[src/rtl/router_pkg.sv]
// Shared types and default sizing for the router output-port logic.
package router_pkg;

  // Output-port ownership: free for arbitration, or held by one requester
  typedef enum logic {
    IDLE   = 1'b0,
    LOCKED = 1'b1
  } arb_state_t;

  localparam int N_REQ_DEF   = 4;
  localparam int W_DEF       = 8;
  localparam int CREDITS_DEF = 4;

endpackage

[src/rtl/router_out_arbiter_rr_pick.sv]
// Round-robin picker: first set request at or after ptr, wrapping around.
module rr_pick
  import router_pkg::*;
#(
  parameter int N  = N_REQ_DEF,
  parameter int IW = $clog2(N)
) (
  input  logic [N-1:0]  req,
  input  logic [IW-1:0] ptr,
  output logic [N-1:0]  winner,
  output logic [IW-1:0] win_idx
);

  // Scan N positions starting at ptr; the first hit wins
  always_comb begin : scan
    logic          found;
    logic [IW:0]   pos;
    logic [IW-1:0] idx;
    winner  = '0;
    win_idx = '0;
    found   = 1'b0;
    pos     = '0;
    idx     = '0;
    for (int k = 0; k < N; k++) begin
      pos = {1'b0, ptr} + (IW+1)'(k);
      if (pos >= (IW+1)'(N)) begin
        pos = pos - (IW+1)'(N);
      end
      idx = pos[IW-1:0];
      if (!found && req[idx]) begin
        found       = 1'b1;
        winner[idx] = 1'b1;
        win_idx     = idx;
      end
    end
  end

endmodule

[src/rtl/router_out_arbiter.sv]
// Output-port scheduler: packet-locked round-robin grant with credit flow control.
module router_out_arbiter
  import router_pkg::*;
#(
  parameter int N_REQ   = N_REQ_DEF,
  parameter int W       = W_DEF,
  parameter int CREDITS = CREDITS_DEF
) (
  input  logic                           clk,
  input  logic                           rst,
  input  logic [N_REQ-1:0]               req,
  input  logic [N_REQ-1:0]               in_valid,
  input  logic [N_REQ-1:0]               in_tail,
  input  logic [N_REQ*W-1:0]             in_data,
  output logic [N_REQ-1:0]               in_ready,
  output logic [N_REQ-1:0]               grant,
  output logic                           out_valid,
  output logic [W-1:0]                   out_data,
  output logic                           out_tail,
  input  logic                           credit_ret,
  output logic [$clog2(CREDITS+1)-1:0]   credit_cnt,
  output logic                           credit_err
);

  localparam int IW = $clog2(N_REQ);
  localparam int CW = $clog2(CREDITS+1);
  localparam logic [CW-1:0] CRED_MAX = CW'(CREDITS);
  localparam logic [IW-1:0] LAST_IDX = IW'(N_REQ-1);

  arb_state_t       state, state_nxt;
  logic [N_REQ-1:0] grant_nxt;
  logic [IW-1:0]    owner, owner_nxt;
  logic [IW-1:0]    rr_ptr, ptr_nxt;
  logic [N_REQ-1:0] pick_winner;
  logic [IW-1:0]    pick_idx;
  logic             credit_ok;
  logic             xfer;
  logic [W-1:0]     xfer_data;
  logic             xfer_tail;

  rr_pick #(
    .N  (N_REQ),
    .IW (IW)
  ) u_pick (
    .req     (req),
    .ptr     (rr_ptr),
    .winner  (pick_winner),
    .win_idx (pick_idx)
  );

  // Readiness depends only on ownership and credit, never on in_valid
  assign credit_ok = (credit_cnt != '0);
  assign in_ready  = grant & {N_REQ{credit_ok}};
  assign xfer      = |(in_valid & in_ready);

  // One-hot grant selects the owner's flit onto the link path
  always_comb begin
    xfer_data = '0;
    xfer_tail = 1'b0;
    for (int i = 0; i < N_REQ; i++) begin
      if (grant[i]) begin
        xfer_data = in_data[i*W +: W];
        xfer_tail = in_tail[i];
      end
    end
  end

  // Ownership FSM: arbitrate when idle, hold until the tail flit leaves
  always_comb begin
    state_nxt = state;
    grant_nxt = grant;
    owner_nxt = owner;
    ptr_nxt   = rr_ptr;
    case (state)
      IDLE: begin
        if (|req) begin
          state_nxt = LOCKED;
          grant_nxt = pick_winner;
          owner_nxt = pick_idx;
        end
      end
      LOCKED: begin
        // req dropping mid-packet is deliberately ignored here
        if (xfer && xfer_tail) begin
          state_nxt = IDLE;
          grant_nxt = '0;
          ptr_nxt   = (owner == LAST_IDX) ? '0 : owner + IW'(1);
        end
      end
      default: begin
        state_nxt = IDLE;
        grant_nxt = '0;
      end
    endcase
  end

  // FSM and arbitration registers
  always_ff @(posedge clk) begin
    if (rst) begin
      state  <= IDLE;
      grant  <= '0;
      owner  <= '0;
      rr_ptr <= '0;
    end else begin
      state  <= state_nxt;
      grant  <= grant_nxt;
      owner  <= owner_nxt;
      rr_ptr <= ptr_nxt;
    end
  end

  // Credit counter: a send and a return in one cycle cancel out
  always_ff @(posedge clk) begin
    if (rst) begin
      credit_cnt <= CRED_MAX;
      credit_err <= 1'b0;
    end else begin
      case ({xfer, credit_ret})
        2'b10: credit_cnt <= credit_cnt - CW'(1);
        2'b01: begin
          if (credit_cnt == CRED_MAX) begin
            credit_err <= 1'b1;
          end else begin
            credit_cnt <= credit_cnt + CW'(1);
          end
        end
        default: ;
      endcase
    end
  end

  // Link output register, one cycle behind the accepted flit
  always_ff @(posedge clk) begin
    if (rst) begin
      out_valid <= 1'b0;
      out_tail  <= 1'b0;
      out_data  <= '0;
    end else begin
      out_valid <= xfer;
      out_tail  <= xfer & xfer_tail;
      if (xfer) begin
        out_data <= xfer_data;
      end
    end
  end

endmodule

[config.mk]
export PLATFORM = asap7
export DESIGN_NAME = router_out_arbiter
export DESIGN_NICKNAME = d
export VERILOG_FILES = /design/src/rtl/router_pkg.sv /design/src/rtl/router_out_arbiter_rr_pick.sv /design/src/rtl/router_out_arbiter.sv
export SDC_FILE = /design/constraint.sdc
export NUM_CORES = 1
export LEC_CHECK = 0
export BUFFER_PORTS_ARGS = -buffer_cell BUFx2_ASAP7_75t_R
export CORE_UTILIZATION = 51
export CORNER = BC
export CTS_BUF_LIST = BUFx8_ASAP7_75t_R
export DETAILED_ROUTE_END_ITERATION = 8
export PLACE_DENSITY_LB_ADDON = 0.25
export SETUP_SLACK_MARGIN = 20.0
export SLEW_MARGIN = 20
export SYNTH_ARGS = -nofsm -noshare
export SYNTH_HDL_FRONTEND = slang
export SYNTH_HIERARCHICAL = 1
export SYNTH_MINIMUM_KEEP_SIZE = 0
export SYNTH_SLANG_ARGS = --single-unit
[constraint.sdc]
# times in ps, capacitances in fF
create_clock -name clk -period 240 [get_ports clk]
set_input_delay 0 -clock clk [delete_from_list [all_inputs] [get_ports clk]]
set_output_delay 0 -clock clk [all_outputs]
set_load 10 [all_outputs]
[asap7_excerpts/config.mk]
# Some lines of asap7/config.mk
# A value set with ?= is a default, which the design's own settings replace.
export DONT_USE_CELLS          = *x1p*_ASAP7* *xp*_ASAP7*
export DONT_USE_CELLS          += SDF* ICG*
export MIN_ROUTING_LAYER       ?= M2
export MIN_CLK_ROUTING_LAYER   ?= M4
export MAX_ROUTING_LAYER       ?= M7
[asap7_excerpts/tech.lef]
# Some lines of asap7/lef/asap7_tech_1x_201209.lef
LAYER M1
  TYPE ROUTING ;
  DIRECTION VERTICAL ;
  PITCH 0.036 ;
  WIDTH 0.018 ;
END M1
LAYER M2
  TYPE ROUTING ;
  DIRECTION HORIZONTAL ;
  WIDTH 0.018 ;
  PITCH 0.045 0.036 ;
END M2
LAYER M3
  TYPE ROUTING ;
  DIRECTION VERTICAL ;
  PITCH 0.036 ;
  WIDTH 0.018 ;
END M3
LAYER M4
  TYPE ROUTING ;
  DIRECTION HORIZONTAL ;
  PITCH 0.048 ;
  WIDTH 0.024 ;
END M4
LAYER M5
  TYPE ROUTING ;
  DIRECTION VERTICAL ;
  PITCH 0.048 ;
  WIDTH 0.024 ;
END M5
LAYER M6
  TYPE ROUTING ;
  DIRECTION HORIZONTAL ;
  PITCH 0.064 ;
  WIDTH 0.032 ;
END M6
LAYER M7
  TYPE ROUTING ;
  DIRECTION VERTICAL ;
  PITCH 0.064 ;
  WIDTH 0.032 ;
  TYPE ROUTING ;
  DIRECTION VERTICAL ;
END M7
# Some lines of asap7/lef/asap7sc7p5t_28_R_1x_220121a.lef
SITE asap7sc7p5t
  CLASS CORE ;
  SIZE 0.054 BY 0.270 ;
END asap7sc7p5t
[asap7_excerpts/setRC.tcl]
# Some lines of asap7/setRC.tcl
# kohm/um and fF/um, for estimates until the routed wires are extracted.
set_layer_rc -layer M2 -resistance 4.62311E-02 -capacitance 1.84542E-01
set_layer_rc -layer M3 -resistance 3.63251E-02 -capacitance 1.53955E-01
set_layer_rc -layer M4 -resistance 2.03083E-02 -capacitance 1.89434E-01
set_layer_rc -layer M5 -resistance 1.93005E-02 -capacitance 1.71593E-01
set_layer_rc -layer M6 -resistance 1.18619E-02 -capacitance 1.76146E-01
set_layer_rc -layer M7 -resistance 1.25311E-02 -capacitance 1.47030E-01
set_wire_rc -signal -resistance 3.23151E-02 -capacitance 1.73323E-01
set_wire_rc -clock -resistance 5.13971E-02 -capacitance 1.44549E-01
[asap7_excerpts/cells.lib]
/* An excerpt, not the whole library; the values are those that the flow read. Cells: for some kinds
   of gate, the type with the most instances after synthesis. Some cells of the worst setup path
   after synthesis are included. Some of that path's arcs have their delay table, in full. Of an
   arc's conditions, only those that set its delay on the path are kept. All files have the units
   and conditions of the first. Everything else is left out. */
/* asap7/lib/NLDM/asap7sc7p5t_AO_RVT_FF_nldm_211120.lib.gz */
library (asap7sc7p5t_AO_RVT_FF_nldm_211120) {
  delay_model : table_lookup;
  capacitive_load_unit (1,ff);
  leakage_power_unit : "1pW";
  time_unit : "1ps";
  voltage_unit : "1V";
  input_threshold_pct_fall : 50;
  input_threshold_pct_rise : 50;
  nom_temperature : 0;
  nom_voltage : 0.77;
  output_threshold_pct_fall : 50;
  output_threshold_pct_rise : 50;
  slew_lower_threshold_pct_fall : 10;
  slew_lower_threshold_pct_rise : 10;
  slew_upper_threshold_pct_fall : 90;
  slew_upper_threshold_pct_rise : 90;
  operating_conditions (PVT_0P77V_0C) {
    process : 1;
    temperature : 0;
    voltage : 0.77;
  }
  cell (AO21x1_ASAP7_75t_R) {
    area : 0.08748;
    leakage_power () {
      value : 82.0151;
    }
    pin (Y) {
      direction : output;
      function : "(A1 * A2) + (B)";
    }
    pin (A1) {
      direction : input;
      capacitance : 0.620008;
      rise_capacitance : 0.620008;
      fall_capacitance : 0.611597;
    }
    pin (A2) {
      direction : input;
      capacitance : 0.634173;
      rise_capacitance : 0.634173;
      fall_capacitance : 0.634001;
    }
    pin (B) {
      direction : input;
      capacitance : 0.634463;
      rise_capacitance : 0.626818;
      fall_capacitance : 0.634463;
    }
  }
}
/* asap7/lib/NLDM/asap7sc7p5t_INVBUF_RVT_FF_nldm_220122.lib.gz */
library (asap7sc7p5t_INVBUF_RVT_FF_nldm_211120) {
  lu_table_template (delay_template_7x7_x1) {
    variable_1 : input_net_transition;
    variable_2 : total_output_net_capacitance;
  }
  cell (INVx1_ASAP7_75t_R) {
    area : 0.04374;
    leakage_power () {
      value : 32.6162;
    }
    pin (Y) {
      direction : output;
      function : "!A";
    }
    pin (A) {
      direction : input;
      capacitance : 0.683716;
      rise_capacitance : 0.683678;
      fall_capacitance : 0.683716;
    }
  }
  cell (INVx2_ASAP7_75t_R) {
    area : 0.05832;
    pin (Y) {
      direction : output;
      function : "!A";
      timing () {
        related_pin : "A";
        timing_sense : negative_unate;
        timing_type : combinational;
        cell_rise (delay_template_7x7_x1) {
          index_1 ("5, 10, 20, 40, 80, 160, 320");
          index_2 ("1.44, 2.88, 5.76, 11.52, 23.04, 46.08, 92.16");
          values ( \
            "4.89116, 6.83512, 10.7036, 18.2808, 33.4802, 63.7118, 124.294", \
            "6.27745, 8.52927, 12.3304, 19.9639, 35.1223, 65.3697, 125.889", \
            "8.25895, 11.2629, 15.8389, 23.4689, 38.5453, 68.7406, 129.233", \
            "10.978, 14.9511, 21.1601, 30.3434, 45.7047, 75.9444, 136.188", \
            "14.7425, 20.1642, 28.4331, 40.8575, 59.4439, 89.9515, 150.031", \
            "20.3441, 27.3995, 38.5863, 55.3843, 80.322, 117.479, 178.268", \
            "28.7247, 38.2065, 52.6754, 75.2637, 109.333, 159.068, 234.122" \
          );
        }
      }
    }
    pin (A) {
      direction : input;
      capacitance : 1.32045;
      rise_capacitance : 1.31949;
      fall_capacitance : 1.32045;
    }
  }
}
/* asap7/lib/NLDM/asap7sc7p5t_OA_RVT_FF_nldm_211120.lib.gz */
library (asap7sc7p5t_OA_RVT_FF_nldm_211120) {
  lu_table_template (delay_template_7x7_x1) {
    variable_1 : input_net_transition;
    variable_2 : total_output_net_capacitance;
  }
  cell (OA21x2_ASAP7_75t_R) {
    area : 0.10206;
    leakage_power () {
      value : 118.393;
    }
    pin (Y) {
      direction : output;
      function : "(A1 * B) + (A2 * B)";
      timing () {
        related_pin : "B";
        timing_sense : positive_unate;
        timing_type : combinational;
        when : "(A1 * !A2)";
        cell_rise (delay_template_7x7_x1) {
          index_1 ("5, 10, 20, 40, 80, 160, 320");
          index_2 ("1.44, 2.88, 5.76, 11.52, 23.04, 46.08, 92.16");
          values ( \
            "16.2206, 18.7715, 23.1502, 31.1067, 46.4611, 76.8978, 137.659", \
            "17.1387, 19.688, 24.067, 32.0298, 47.3849, 77.8255, 138.587", \
            "18.9316, 21.4773, 25.8598, 33.8223, 49.1643, 79.6105, 140.368", \
            "21.713, 24.3251, 28.7729, 36.8195, 52.1936, 82.6403, 143.418", \
            "25.7161, 28.3808, 32.8934, 40.9589, 56.4464, 86.9932, 147.727", \
            "31.0501, 33.8855, 38.5195, 46.6284, 62.1785, 92.6434, 153.608", \
            "37.5161, 40.666, 45.6937, 54.1401, 69.7116, 100.244, 161.192" \
          );
        }
      }
    }
    pin (A1) {
      direction : input;
      capacitance : 0.618357;
      rise_capacitance : 0.61012;
      fall_capacitance : 0.618357;
    }
    pin (A2) {
      direction : input;
      capacitance : 0.64849;
      rise_capacitance : 0.64849;
      fall_capacitance : 0.648421;
    }
    pin (B) {
      direction : input;
      capacitance : 0.636321;
      rise_capacitance : 0.636321;
      fall_capacitance : 0.629252;
    }
  }
}
/* asap7/lib/NLDM/asap7sc7p5t_SIMPLE_RVT_FF_nldm_211120.lib.gz */
library (asap7sc7p5t_SIMPLE_RVT_FF_nldm_250407) {
  cell (NOR2x1_ASAP7_75t_R) {
    area : 0.08748;
    cell_leakage_power : 45.8729;
    leakage_power () {
      value : 45.8729;
    }
    pin (Y) {
      direction : output;
      function : "(!A * !B)";
    }
    pin (A) {
      direction : input;
      capacitance : 1.08944;
      rise_capacitance : 1.05275;
      fall_capacitance : 1.08944;
    }
    pin (B) {
      direction : input;
      capacitance : 1.10419;
      rise_capacitance : 1.10419;
      fall_capacitance : 1.10223;
    }
  }
}
/* asap7/lib/NLDM/asap7sc7p5t_SEQ_RVT_FF_nldm_220123.lib */
library (asap7sc7p5t_SEQ_RVT_FF_nldm_220123) {
  cell (DFFHQNx1_ASAP7_75t_R) {
    area : 0.2916;
    leakage_power () {
      value : 150.698;
    }
    pin (QN) {
      direction : output;
      function : "IQN";
    }
    pin (CLK) {
      direction : input;
      capacitance : 0.52201;
      rise_capacitance : 0.517449;
      fall_capacitance : 0.52201;
    }
    pin (D) {
      direction : input;
      capacitance : 0.62135;
      rise_capacitance : 0.62135;
      fall_capacitance : 0.619256;
    }
    ff (IQN,IQNN) {
      clocked_on : "CLK";
      next_state : "!D";
    }
  }
}
Word level (Yosys, flattened, before mapping)
Cells that the tools add are included.

storage, ports and cells
  bits in registers = 23
  bits in latches = 0
  bits in writable memories = 0
  memory bits (read-only) = 0
  input bits = 47
  output and inout bits = 22
  word-level logic and storage cells = 113
  memories = 0

cells by class
  add/sub/neg operators = 10
  multiply operators = 0
  div/mod/pow operators = 0
  magnitude comparators = 12
  equality and inequality tests = 7
  shift operators = 0
  mux-type cells = 48
  bitwise operators = 7
  reductions and logical operators = 20

operator list
  cell                   number
  $mux W8                4
  $mux W4                6
  $mux W2                9
  $mux W1                17
  $lt A2 B3 Y1 const B   4
  $or A4 B4 Y4           3
  $reduce_and A2 Y1      5
  $ge A3 B3 Y1 const B   3
  $and A4 B4 Y4          2
  $bmux W1 S2            4
  $demux W1 S2           4
  $ge A2 B1 Y1 const B   4
  $logic_and A1 B1 Y1    8
  $pmux W4 S2            1
  $reduce_or A4 Y1       2
  $sub A2 B1 Y2 const B  4
  $add A2 B2 Y3 const B  2
  $pmux W3 S2            1
  $eq A2 B2 Y1 const B   2
  $ne A2 B2 Y1 const B   2
  $add A2 B1 Y3 const B  1
  $add A3 B1 Y3 const B  1
  $eq A3 B3 Y1 const B   1
  $ge A2 B3 Y1 const B   1
  11 further kinds       13

Logic depth before layout (Yosys ltp)
  word-level depth = 16
  gate-level depth with buffers = 7
  mapped depth without buffers = 5

Hierarchy
The synthesis kept the hierarchy.

modules (own cells, without submodules)
  module              instances  cells an instance  area an instance (sq um)  seq. area each (sq um)
  router_out_arbiter  1          167                20.150                    6.707
  rr_pick             1          28                 3.149                     0.000

Worst setup path after synthesis
Ideal clock, no wire load.

  kind = register to register
  start = register credit_cnt[2]
  end = register out_data[0]
  setup time = 15.0 ps
  data arrival time = 167.1 ps
  data required time = 225.0 ps
  path slack = 57.9 ps
  cell stages (with the launch flop) = 8
  buffers on the path = 2
  period minus slack after synthesis = 182.1 ps
  cell sequence = DFFHQNx1 > INVx2 > OR2x2 > OA21x2 > BUFx6f > BUFx6f > OA21x2 > OA21x2

on the way
  cells in the longest elaborated chain, start to end = 4

RTL lines
  element                 RTL line                   text
  start, declared         router_out_arbiter.sv:21   output logic [$clog2(CREDITS+1)-1:0] credit_cnt,
  start signal, assigned  router_out_arbiter.sv:119  2'b10: credit_cnt <= credit_cnt - CW'(1);
  start signal, assigned  router_out_arbiter.sv:124  credit_cnt <= credit_cnt + CW'(1);
  $reduce_bool A3 Y1      router_out_arbiter.sv:52   assign credit_ok = (credit_cnt != '0);
  $and A4 B4 Y4           router_out_arbiter.sv:53   assign in_ready = grant & {N_REQ{credit_ok}};
  $and A4 B4 Y4           router_out_arbiter.sv:54   assign xfer = |(in_valid & in_ready);
  $reduce_or A4 Y1        router_out_arbiter.sv:54
  end signal, assigned    router_out_arbiter.sv:142  out_data <= xfer_data;
  end, declared           router_out_arbiter.sv:18   output logic [W-1:0] out_data,

No other way between the ends.
A chain may end at the register's enable or synchronous reset.

Worst setup path in the final report
  start = register grant[3]
  end = register state

on the way
  cells in the longest elaborated chain, start to end = 6
  elaborated cells between the ends (all ways) = 7
  classes of those cells = mux: 3; bitwise: 2; reduce/logical: 2

RTL lines
  element                  RTL line                   text
  start, declared          router_out_arbiter.sv:16   output logic [N_REQ-1:0] grant,
  start signal, assigned   router_out_arbiter.sv:106  grant <= grant_nxt;
  $and A4 B4 Y4            router_out_arbiter.sv:53
  $and A4 B4 Y4            router_out_arbiter.sv:54
  $reduce_or A4 Y1         router_out_arbiter.sv:54
  $logic_and A1 B1 Y1 (*)  router_out_arbiter.sv:84   if (xfer && xfer_tail) begin
  $mux W1 (*)              router_out_arbiter.sv:84
  $pmux W1 S2 (*)          router_out_arbiter.sv:74   case (state)
  end signal, assigned     router_out_arbiter.sv:105  state <= state_nxt;
  end, declared            router_out_arbiter.sv:30   arb_state_t state, state_nxt;

Every way passes the cells marked *; elsewhere a longest branch is shown, timed or not.

The excerpt's cells in the synthesized netlist
instances and area
  cell type                      number  total area (sq um)
  INVx1                          27      1.181
  DFFHQNx1                       23      6.707
  OA21x2                         22      2.245
  AO21x1                         18      1.575
  NOR2x1                         7       0.612
  INVx2                          3       0.175
  types not in the excerpt (27)  95      10.804
  total                          195     23.299

Cell delays on the worst setup path before layout
Ideal clock, no wire load.

start of the path
  kind = register to register
  clock arrival at the launching flip-flop = 0.0 ps

arcs
  cell type  timing arc  transitions  input transition (ps)  load (fF)  cell delay (ps)
  DFFHQNx1   CLK->QN     rise->fall   0.0                    2.99       40.4
  INVx2      A->Y        fall->rise   25.3                   12.28      26.3
  OR2x2      A->Y        rise->rise   40.1                   2.01       24.0
  OA21x2     B->Y        rise->rise   10.4                   1.33       17.0
  BUFx6f     A->Y        rise->rise   8.4                    6.45       14.3
  BUFx6f     A->Y        rise->rise   9.8                    6.34       14.7
  OA21x2     A2->Y       rise->rise   9.7                    0.64       15.1
  OA21x2     B->Y        rise->rise   7.9                    0.62       15.3

at the end point
  data arrival time = 167.1 ps
  data required time = 225.0 ps
  path slack = 57.9 ps

==> out/results.md <==
| Metric | This run | Unit |
|---|---|---|
| Result of the run | completed | - |
| Count of port buffers added during placement | 68 | - |
| Diodes inserted | 0 | - |
| Layout Area Growth over Synthesis | 29.4 | % |
| Layout cell share with drive strength beyond 1 | 52.8 | % |
| Global-route wire length before repair | 872 | µm |
| Number of rows in the core area | 24 | - |
| Cells after DPL | 303 | - |
| Clock buffer count from CTS | 3 | - |
| Total overflow reported by the global router | 0 | - |
| Gate count after technology mapping | 195 | - |
| Critical Path AT | 221 | ps |
| Ports | 69 | - |
| Max-slew violation total from the final report | 0 | - |
| Number of H-tree levels | 1 | - |
| Final total negative setup slack | 0 | ps |
| Clock Pin Slew Worst Setup and Hold Paths | 14 | ps |
| Area of all placed cells without fillers | 30.2 | µm² |
| Syn_nets | 242 | - |
| Remaining DRCs | 0 | - |
| Yosys Warn Count | 33 | - |
| Mapped cell area | 23.3 | µm² |
| Global placer's final weighted congestion | 0.526 | - |
| Hold Path Class | in2reg | - |
| Kind of critical path | reg2reg | - |
| Core region area | 43.4 | µm² |
| CTS Root Cell | BUFx8_ASAP7_75t_R | - |
| Average size of a mapped cell | 0.119 | µm² |
| Number of gates resized after CTS | 0 | - |
| Number of global-route vias before repair | 2075 | - |
| Height of the chip | 8.76 | µm |
| Pin count of the biggest net entering global routing | 18 | - |
| Max transition margin | 73.0 | % |
| All-layer global routing usage | 8.61 | % |
| Cells along the critical path | INVx1, AO22x2, OA21x2, NAND3x1, OA211x2 | - |
| Unique cell type count in the Yosys netlist | 33 | - |
| Flip-flop and latch count after synthesis | 23 | - |
| Die ar. | 76.7 | µm² |
| Clock period minus worst slack | 192 | ps |
| Top Family by Delay on Critical Path | compound AO/OA/AOI/OAI gates | - |
| Worst IR Drop VDD | 4060 | µV |
| Number of optimization iterations in the first detailed-route pass | 4 | - |
| Portion of the post-synthesis area used by sequential elements | 28.8 | % |
| Total power per unit cell area | 14900 | nW/µm² |
| Final net count | 319 | - |
| Clock tree sinks | 23 | - |
| CTS Buffer Depth | 2 | - |
| Setup Buffers After CTS | 0 | - |
| Number of standard cells in the final layout excluding fillers | 319 | - |
| TritonCTS clock tree | built | - |
| Cell leakage power | 19.2 | nW |
| Worst Hold Slack | 0.880 | ps |
| Reported max-cap violation count | 0 | - |
| Required time reported for the critical path endpoint | 269 | ps |
| Via-per-instance ratio | 6.78 | - |
| Main area contributors after synthesis | DFFHQNx1_ASAP7_75t_R (29%), OA21x2_ASAP7_75t_R (9.6%), OA211x2_ASAP7_75t_R (8.0%) | - |
| Transition at the pin with the smallest max-transition slack | 86.5 | ps |
| Kind of capture point of the worst setup path | flip-flop | - |
| WL per Instance | 1.64 | µm |
| Finish-stage setup viols | 0 | - |
| Total detailed-routing wirelength | 523 | µm |
| Max Clk Rate | 5.21 | GHz |
| Area share of the largest cell type after synthesis | 28.8 | % |
| Setup repair after global routing missed its margin | false | - |
| Number of hold violations in the final report | 0 | - |
| Bufs and invs on worst path | 1 | - |
| Final critical-path share of the clock period | 80.0 | % |
| Detailed placement HPWL | 416 | µm |
| Cell with the biggest individual delay on the critical path | DFFHQNx1_ASAP7_75t_R | - |
| Die W | 8.76 | µm |
| Clock Latency Late Sink | 35 | ps |
| Detailed router's first-iteration violation count | 51 | - |
| Highest net fanout along the worst path | 17 | - |
| Initial cell density of the core | 53.7 | % |
| Setup crit start kind | flip-flop | - |
| Via count of the routed design | 2162 | - |
| Post-placement cell area | 28.7 | µm² |
| Number of nets with antenna violations after detailed routing | 0 | - |
| Worst stage delay on the critical path | 40 | ps |
| Worst-case clock skew | 2.37 | ps |
| Dominant cell type by area after synthesis | DFFHQNx1_ASAP7_75t_R | - |
## worst register-to-register path: stages, from the launching register on
cell	delay (ps)
DFFHQNx1_ASAP7_75t_R	40
INVx1_ASAP7_75t_R	25
AO22x2_ASAP7_75t_R	30
OA21x2_ASAP7_75t_R	34
NAND3x1_ASAP7_75t_R	32
OA211x2_ASAP7_75t_R	26
## flip-flops by register name, summed over array words and instances, names as in the netlist
signal      cells
credit_err      1
grant           4
rr_ptr          2
credit_cnt      3
owner           2
out_valid       1
state           1
out_tail        1
out_data        8
## Yosys cell counts (all sizes together)
cell / count
INV: 32
DFFHQN: 23
OA21: 22
AO21: 18
OA211: 16
BUF: 12
AO221: 10
NOR2: 7
OR3: 7
AND3: 6
NAND2: 6
AND2: 5
AO22: 5
AO32: 4
AOI21: 4
OR4: 4
AND4: 3
AOI22: 2
OAI21: 2
OR2: 2
AND5: 1
AOI211: 1
NAND3: 1
OAI22: 1
XOR2: 1
## final cells by class
cell class / count / area (µm²)
multi-input cells: 128 / 13.7
fillers: 243 / 13.2
flip-flops and latches: 23 / 6.71
repair buffers: 84 / 6.18
inverters: 32 / 1.60
well taps: 48 / 1.40
clock buffers: 3 / 0.525
clock inverters: 1 / 0.0583
## final timing paths
path                                         startpoint                  endpoint  slack (ps)  cells after the start
worst max-delay path              grant[3]$_SDFFE_PP0P_          state$_SDFF_PP0_          48                      5
worst min-delay path                        in_data[16]  out_data[0]$_SDFFE_PP0P_         0.9                      3
worst max register to register    grant[3]$_SDFFE_PP0P_          state$_SDFF_PP0_          48                      5
worst min register to register  credit_err$_SDFFE_PP0P_   credit_err$_SDFFE_PP0P_          48                      2
## metrics by stage
step	util [%]	setup WS (ps)	total power [mW]
after floorplan	-	57.9	0.309
after global placement	66.1	47.0	0.343
after detailed placement	66.1	43.3	0.344
final	69.5	48.0	0.450
after CTS	69.5	48.7	0.451
after global routing	69.5	38.8	0.461
## where the power goes
group | internal, mW | leakage, nW | total (mW) | switching [mW]
clock network | 0.0582 | 0.489 | 0.105 | 0.0470
logic | 0.0751 | 15.0 | 0.172 | 0.0965
registers | 0.164 | 3.71 | 0.174 | 0.00987
## cell families (layout without fill, tap and decap cells)
| family | count (synthesis) | in the layout | share of synthesized area, % |
|---|---|---|---|
| AOI/OAI and AO/OA | 85 | 85 | 41.4 |
| buffers and inverters | 44 | 120 | 12.5 |
| and+or+nand+nor | 42 | 42 | 16.6 |
| DFF | 23 | 23 | 28.8 |
| xor gates and xnor gates | 1 | 1 | 0.688 |
## layout by cell type, fill, tap and decap left out
cell,instances
OR4x1_ASAP7_75t_R,4
INVx1_ASAP7_75t_R,27
XOR2x2_ASAP7_75t_R,1
NOR2x1_ASAP7_75t_R,7
INVx2_ASAP7_75t_R,4
AND4x1_ASAP7_75t_R,3
AOI211x1_ASAP7_75t_R,1
DFFHQNx1_ASAP7_75t_R,23
OA211x2_ASAP7_75t_R,16
BUFx8_ASAP7_75t_R,3
AND2x2_ASAP7_75t_R,5
NAND2x1_ASAP7_75t_R,6
OR2x2_ASAP7_75t_R,2
AO32x1_ASAP7_75t_R,4
AND5x1_ASAP7_75t_R,1
OA21x2_ASAP7_75t_R,22
INVx5_ASAP7_75t_R,1
AOI21x1_ASAP7_75t_R,4
OAI22x1_ASAP7_75t_R,1
AO221x1_ASAP7_75t_R,10
OR3x1_ASAP7_75t_R,7
AO21x1_ASAP7_75t_R,18
AO22x2_ASAP7_75t_R,4
AOI22x1_ASAP7_75t_R,2
NAND3x1_ASAP7_75t_R,1
AO22x1_ASAP7_75t_R,1
AND3x1_ASAP7_75t_R,6
BUFx3_ASAP7_75t_R,4
OAI21x1_ASAP7_75t_R,2
INVx8_ASAP7_75t_R,1
BUFx2_ASAP7_75t_R,80
## routing by layer
metal	share of wire [%]	wire length (µm)	vias up	GRT usage, %
M7	0	0	-	0
M6	0	0	0	0
M5	8.4	44	0	4.94
M4	12	62	43	4.02
M3	41	213	166	13.9
M2	39	202	1092	19.9
M1	-	-	861	-
## what timing repair did
action                     in CTS  in global routing
hold endpoints to repair       10                  0
setup endpoints to repair       0                  0
hold buffers                   12                  0
Power figures use the tool's default switching activity.
